$ cat config.mk
export PLATFORM = asap7
export DESIGN_NAME = amp3_sample_fifo
export DESIGN_NICKNAME = d
export VERILOG_FILES = /design/src/rtl/amp3_sample_fifo.sv
export SDC_FILE = /design/constraint.sdc
export NUM_CORES = 1
export LEC_CHECK = 0
export BUFFER_PORTS_ARGS = -buffer_cell BUFx4_ASAP7_75t_R
export CAP_MARGIN = 40
export CORE_MARGIN = 0.5
export CORE_UTILIZATION = 35
export CORNER = BC
export CTS_BUF_LIST = BUFx4_ASAP7_75t_R
export DETAILED_ROUTE_END_ITERATION = 16
export PLACE_DENSITY = 0.49
export SYNTH_ARGS = -nofsm -noshare
export SYNTH_HDL_FRONTEND = slang
export SYNTH_SLANG_ARGS = --single-unit
$ cat constraint.sdc
# times in ps, capacitances in fF
create_clock -name clk -period 255 [get_ports clk]
set_input_delay 51 -clock clk [delete_from_list [all_inputs] [get_ports clk]]
set_output_delay 51 -clock clk [all_outputs]
set_load 0.5 [all_outputs]
$ cat src/rtl/amp3_sample_fifo.sv
// rtl/amp3_sample_fifo.sv - stereo sample FIFO feeding the AMP3 I2S transmitter
// Build option: AMP3_FIFO_REPEAT_EN replays the last pair when the FIFO runs dry.
module amp3_sample_fifo #(
   parameter int DEPTH_LOG2 = 3,
   parameter int WIDTH      = 12
) (
   input  logic                  clk,
   input  logic                  rst,
   input  logic                  push_valid,
   output logic                  push_ready,
   input  logic [WIDTH-1:0]      push_R,
   input  logic [WIDTH-1:0]      push_L,
   output logic [WIDTH-1:0]      dataR,
   output logic [WIDTH-1:0]      dataL,
   output logic                  enable,
   input  logic                  idle,
   output logic [DEPTH_LOG2:0]   count,
   output logic                  underrun,
   input  logic                  clear_underrun
);

   localparam int DEPTH = 1 << DEPTH_LOG2;
   localparam logic [DEPTH_LOG2:0]   FULL_COUNT = {1'b1, {DEPTH_LOG2{1'b0}}};
   localparam logic [DEPTH_LOG2:0]   CNT_ONE    = {{DEPTH_LOG2{1'b0}}, 1'b1};
   localparam logic [DEPTH_LOG2-1:0] PTR_ONE    = {{(DEPTH_LOG2-1){1'b0}}, 1'b1};

   typedef enum logic [1:0] {
      READY     = 2'd0,
      START     = 2'd1,
      WAIT_BUSY = 2'd2,
      WAIT_IDLE = 2'd3
   } state_t;

   state_t                  state, state_nxt;
   logic [2*WIDTH-1:0]      mem [DEPTH];
   logic [DEPTH_LOG2-1:0]   wr_ptr, rd_ptr;
   logic                    do_push, do_pop, starve;

   assign push_ready = (count < FULL_COUNT);
   assign do_push    = push_valid & push_ready;

   always_comb begin
      state_nxt = state;
      do_pop    = 1'b0;
      starve    = 1'b0;
      case (state)
         READY: begin
            if (idle) begin
               if (count != '0) begin
                  do_pop    = 1'b1;
                  state_nxt = START;
               end else begin
                  starve = 1'b1;
`ifdef AMP3_FIFO_REPEAT_EN
                  state_nxt = START;
`else
                  state_nxt = READY;
`endif
               end
            end
         end
         START:     state_nxt = WAIT_BUSY;
         WAIT_BUSY: if (!idle) state_nxt = WAIT_IDLE;
         WAIT_IDLE: if (idle) state_nxt = READY;
         default:   state_nxt = READY;
      endcase
   end

   // Contents are not reset; clearing the pointers is enough to discard them.
   always_ff @(posedge clk) begin
      if (do_push) mem[wr_ptr] <= {push_R, push_L};
   end

   always_ff @(posedge clk or posedge rst) begin
      if (rst) begin
         state    <= READY;
         wr_ptr   <= '0;
         rd_ptr   <= '0;
         count    <= '0;
         dataR    <= '0;
         dataL    <= '0;
         enable   <= 1'b0;
         underrun <= 1'b0;
      end else begin
         state  <= state_nxt;
         enable <= (state_nxt == START);
         if (do_push) wr_ptr <= wr_ptr + PTR_ONE;
         if (do_pop) begin
            rd_ptr         <= rd_ptr + PTR_ONE;
            {dataR, dataL} <= mem[rd_ptr];
         end
         if (do_push && !do_pop)
            count <= count + CNT_ONE;
         else if (!do_push && do_pop)
            count <= count - CNT_ONE;
         // A starvation event in the same cycle as a clear keeps the flag set.
         if (starve)
            underrun <= 1'b1;
         else if (clear_underrun)
            underrun <= 1'b0;
      end
   end

endmodule

# Yosys cells after proc, flatten, opt, wreduce, memory -nomap -nowiden
# Memory sizes are Yosys's and may differ from the RTL's. A register that Yosys moved wholly into a read port is not among the register bits.
# Index checks and enable logic that the tools add are counted.
# W data, S select, Z words.
[op_classes]
n_mux = 17
mul = 0
reduce_logical = 8
n_div = 0
n_lt_le_gt_ge = 1
eq_ne = 4
addsub = 4
shifts = 0
bitwise_logic = 1
[ops]
columns = ["operator", "n"]
rows = [
  ["$mux W1", 11],
  ["$mux W4", 2],
  ["$pmux W2 S4", 1],
  ["$add A3 B1 Y3 const B", 2],
  ["$mux W2", 3],
  ["$add A4 B1 Y4 const B", 1],
  ["$eq A2 B1 Y1 const B", 2],
  ["$eq A2 B2 Y1 const B", 2],
  ["$lt A4 B4 Y1 const B", 1],
  ["$reduce_bool A2 Y1", 2],
  ["$reduce_bool A4 Y1", 1],
  ["$sub A4 B1 Y4 const B", 1],
  ["$logic_and A1 B1 Y1", 2],
  ["$logic_not A1 Y1", 2],
  ["$logic_not A2 Y1", 1],
  ["$and A1 B1 Y1", 1],
]
[word_totals]
ff_bits = 14
n_memories = 1
mem_bits_rw = 192
inputBits = 29
out_inout_bits = 31
latch_bits = 0
romBits = 0
[mem_list]
columns = ["name", "depth", "word_bits", "read_ports", "rd_clocked_by_memory_dff", "write_ports", "line", "text"]
rows = [
  ["mem", 8, 24, 1, 1, 1, "35", "logic [2*WIDTH-1:0] mem [DEPTH];"],
]

# Logic depth before layout (Yosys ltp)
[depth]
ltp_word = 7
ltp_mapped = 7
depth_no_buf = 7

# Worst setup path after synthesis
# OpenSTA, ideal clock, no wires.
[synth_path]
path_kind = "register -> register"
start = "reg count[3]"
end = "reg count[2]"
required_ps = 240.3
setup_ps = 14.7
path_stages_with_launch = 8
slack_ps = 50.4
arrival_ps = 189.9
path_buffers = 0
path_cell_list = "DFFASRHQNx1 > AND4x2 > OAI21x1 > FAx1 > INVx1 > OR4x1 > OA21x2 > XNOR2x2"
[synth_between]
elab_chain_cells = 7
word_cells_on_any_way = 12
classes_between = "1 x order compare; 4 x mux; 1 x bitwise; 6 x reduce/logical"
[synth_lines]
columns = ["element", "line", "text"]
rows = [
  ["start: declaration", "17", "output logic [DEPTH_LOG2:0] count,"],
  ["start signal: assignment", "93", "count <= count + CNT_ONE;"],
  ["start signal: assignment", "95", "count <= count - CNT_ONE;"],
  ["$reduce_bool A4 Y1", "49", "if (count != '0) begin"],
  ["$mux W1", "49", ""],
  ["$mux W1", "48", "if (idle) begin"],
  ["$mux W1", "46", "case (state)"],
  ["$logic_not A1 Y1", "92", "if (do_push && !do_pop)"],
  ["$logic_and A1 B1 Y1", "92", ""],
  ["$mux W4 or $reduce_bool A2 Y1 (tied branches)", "-", ""],
]
# Parallel ways exist; a longest one is shown, timed or not.
# A chain may end at the register's enable or synchronous reset.

# Worst setup path in the final report
[layout_path]
start = "reg count[3]"
end = "out count[3]"
# No word-level cell between the ends.

==> impl_metrics.json <==
{
  "cts_resized": 0,
  "relSlewSlack": 0.647,
  "routed_wl_mm": 3.09,
  "crit_fanout": 6,
  "grt_pass1_vias": 8679,
  "post-place-ws_ps": 40.1,
  "port_buffers": 59,
  "grt.total_usage": 0.0788,
  "period_needed_ps": 217,
  "drtIter0Drc": 166,
  "clkPwrFrac": 0.268,
  "worst_pin_slew_ps": 113,
  "grt_max_degree": 77,
  "clock_path_buffers": 3,
  "power.switching_mw": 1.30,
  "synthArstFlopShare": 0.165,
  "die_w_um": 21.8,
  "pwr-share-comb": 0.331,
  "end_kind": "primary output",
  "r2r_cells": 7,
  "clock_latency_ps": 71,
  "rsz0062_at_grt": "false",
  "yosys_register_bits": 230,
  "gp_congestion": 0.502,
  "synthFlopType": "DFFHQNx1",
  "cts-buffers-inserted": 43,
  "hold_class": "input port to register",
  "yosysUniqueCellTypes": 29,
  "synth_cells": 1141,
  "power.leakage_nw": 111,
  "run_status": "finished clean",
  "vias": 9866,
  "die-height_um": 21.8,
  "drc": 0,
  "slowest_delay_ps": 57,
  "start_util": 0.356,
  "switching_share": 0.297,
  "power_frac_seq": 0.402,
  "n_fill_cell": 2146,
  "cts_setup_buffers": 0,
  "overflow": 0,
  "timing.reg2reg.setup_slack_ps": 39,
  "dp_hpwl_mm": 1.70,
  "antenna_cells": 0,
  "cpMaxStageDelayCell": "DFFASRHQNx1",
  "vdd_drop_max_v": 0.00689,
  "ant_nets": 0,
  "cts_tree": "built",
  "crit_chain": "INVx1 -> BUFx4",
  "setup_ws_ps": 37.6,
  "internal-power_mw": 3.07,
  "hold_depth": 2,
  "setup_tns_ps": 0,
  "hold_viol_final": 0,
  "syn_area_um2": 151,
  "wire_per_inst_um": 2.15,
  "first_pass_iters": 4,
  "htree_levels": 2,
  "dieArea_um2": 474,
  "power_density_nw_per_um2": 25800,
  "clock_skew_ps": 3.81,
  "grt_pass1_wl_mm": 4.74,
  "startpoint_type": "register",
  "finalSetupViolations": 0,
  "placeableCoreArea_um2": 424,
  "synth_sequential_area_ratio": 0.466,
  "cts_root_buf": "BUFx4",
  "worstHoldStart": "push_L[6]",
  "nets": 1282,
  "min_period_over_period": 0.852,
  "r2r_end": "count[2]",
  "drive_gt1_frac": 0.364,
  "vias_per_cell": 6.87,
  "cts.sinks": 230,
  "drv_slew": 0,
  "p_total_mw": 4.37,
  "cp_data_required_time_ps": 204,
  "min_to": "mem[4][6]",
  "clk_pin_slew_worst_paths_ps": 13,
  "maxCapViolCount": 0,
  "worst-setup-path-type": "register to primary output",
  "boundaryPins": 60,
  "placementRows": 76,
  "syn2layout_area_growth_pct": 12.1,
  "hold_buffers": 11,
  "postSynthAreaPerCell_um2": 0.132,
  "rr_startpoint": "count[3]",
  "yosys_warnings": 1,
  "clock.fmax_mhz": 4600,
  "worstPathArrival_ps": 166
}
## layout by cell type, fill, tap and decap left out, types with 2 or more instances in the layout
cell type,n
OR3x1,28
BUFx4,129
AND2x2,3
OA211x2,120
AND3x1,3
NAND2x1,243
OA21x2,145
TIEHIx1,38
OR4x1,31
BUFx6f,12
DFFHQNx1,192
XNOR2x2,6
BUFx3,11
INVx1,135
INVx2,8
OAI21x1,5
AOI21x1,2
DFFASRHQNx1,38
AO21x1,49
BUFx24,2
NOR2x1,48
AND4x1,3
BUFx2,27
## power by group through the flow
stage / logic (mW) / registers (mW) / clock network (mW)
global placement: 1.45 / 1.80 / 0
detailed placement: 1.45 / 1.80 / 0
floorplan: 1.20 / 1.79 / 0
global route: 1.52 / 1.77 / 1.25
CTS: 1.46 / 1.76 / 1.19
finish: 1.45 / 1.76 / 1.17
## cells in the mapped netlist (5+ instances only)
cell | count | area, µm²
XNOR2x2 | 6 | 0.962
NAND2x1 | 243 | 21.3
OAI21x1 | 5 | 0.583
BUFx2 | 59 | 4.30
NOR2x1 | 48 | 4.20
AO21x1 | 49 | 4.29
BUFx6f | 6 | 0.875
INVx1 | 135 | 5.90
OR4x1 | 31 | 3.16
OA21x2 | 145 | 14.8
OA211x2 | 120 | 14.0
DFFASRHQNx1 | 38 | 14.4
BUFx3 | 14 | 1.22
DFFHQNx1 | 192 | 56.0
OR3x1 | 28 | 2.45
## layer usage
metal,routed length [µm],GRT usage
M4,165,0.0218
M5,91,0.0210
M6,0,0
M7,0,0
M2,1440,0.199
M3,1390,0.146
## cell type report
| type | count | area, µm² | share of cell area |
|---|---|---|---|
| repair buffers | 111 | 11.6 | 0.0684 |
| well taps | 152 | 4.43 | 0.0262 |
| clock inverters | 7 | 0.408 | 0.00241 |
| flip-flops and latches | 230 | 70.4 | 0.416 |
| clock buffers | 70 | 7.14 | 0.0422 |
| tie cells | 38 | 1.66 | 0.00982 |
| inverters | 137 | 6.04 | 0.0357 |
| multi-input cells | 691 | 67.6 | 0.399 |
## critical path, delay by kind of cell, from the launching register on
family   cells  cell delay [ps]
flops        1               57
buf+inv      2               39
## cells by family (layout without fill, tap and decap cells)
group / count (synthesis) / in the layout / synth area share
flops: 230 / 230 / 0.466
xor+xnor: 6 / 6 / 0.00637
fa+ha+maj: 1 / 1 / 0.00135
other cells: 1 / 38 / 0.000290
buf+inv: 219 / 325 / 0.0857
simple gates: 362 / 362 / 0.215
compound gates: 322 / 322 / 0.225
## registers in the layout (all words and copies together), names as in the netlist
name      cells
dataL        12
dataR        12
mem         192
count         4
state         2
wr_ptr        3
underrun      1
enable        1
rd_ptr        3
## through the flow
stage / instance area, µm² / util / cells / hold WS [ps]
2_1_floorplan: 153 / - / 1178 / 37.0
3_3_place_gp: 160 / 0.376 / 1332 / 38.9
3_5_place_dp: 160 / 0.376 / 1332 / 39.2
4_1_cts: 168 / 0.396 / 1420 / 0.00343
5_1_grt: 169 / 0.399 / 1436 / 0.0203
6_report: 169 / 0.399 / 1436 / 6.75
## worst max-delay path by stage
stage                     cells after the start  startpoint        to  slack (ps)
final                                         2    count[3]  count[3]          38
after global routing                          2    count[0]  count[0]          28
after CTS                                     2    count[3]  count[3]          32
after detailed placement                      8  push_valid  count[2]          40
after global placement                        8  push_valid  count[2]          40
after floorplan                               7    count[3]  count[2]          50
Power figures use the tool's default switching activity.
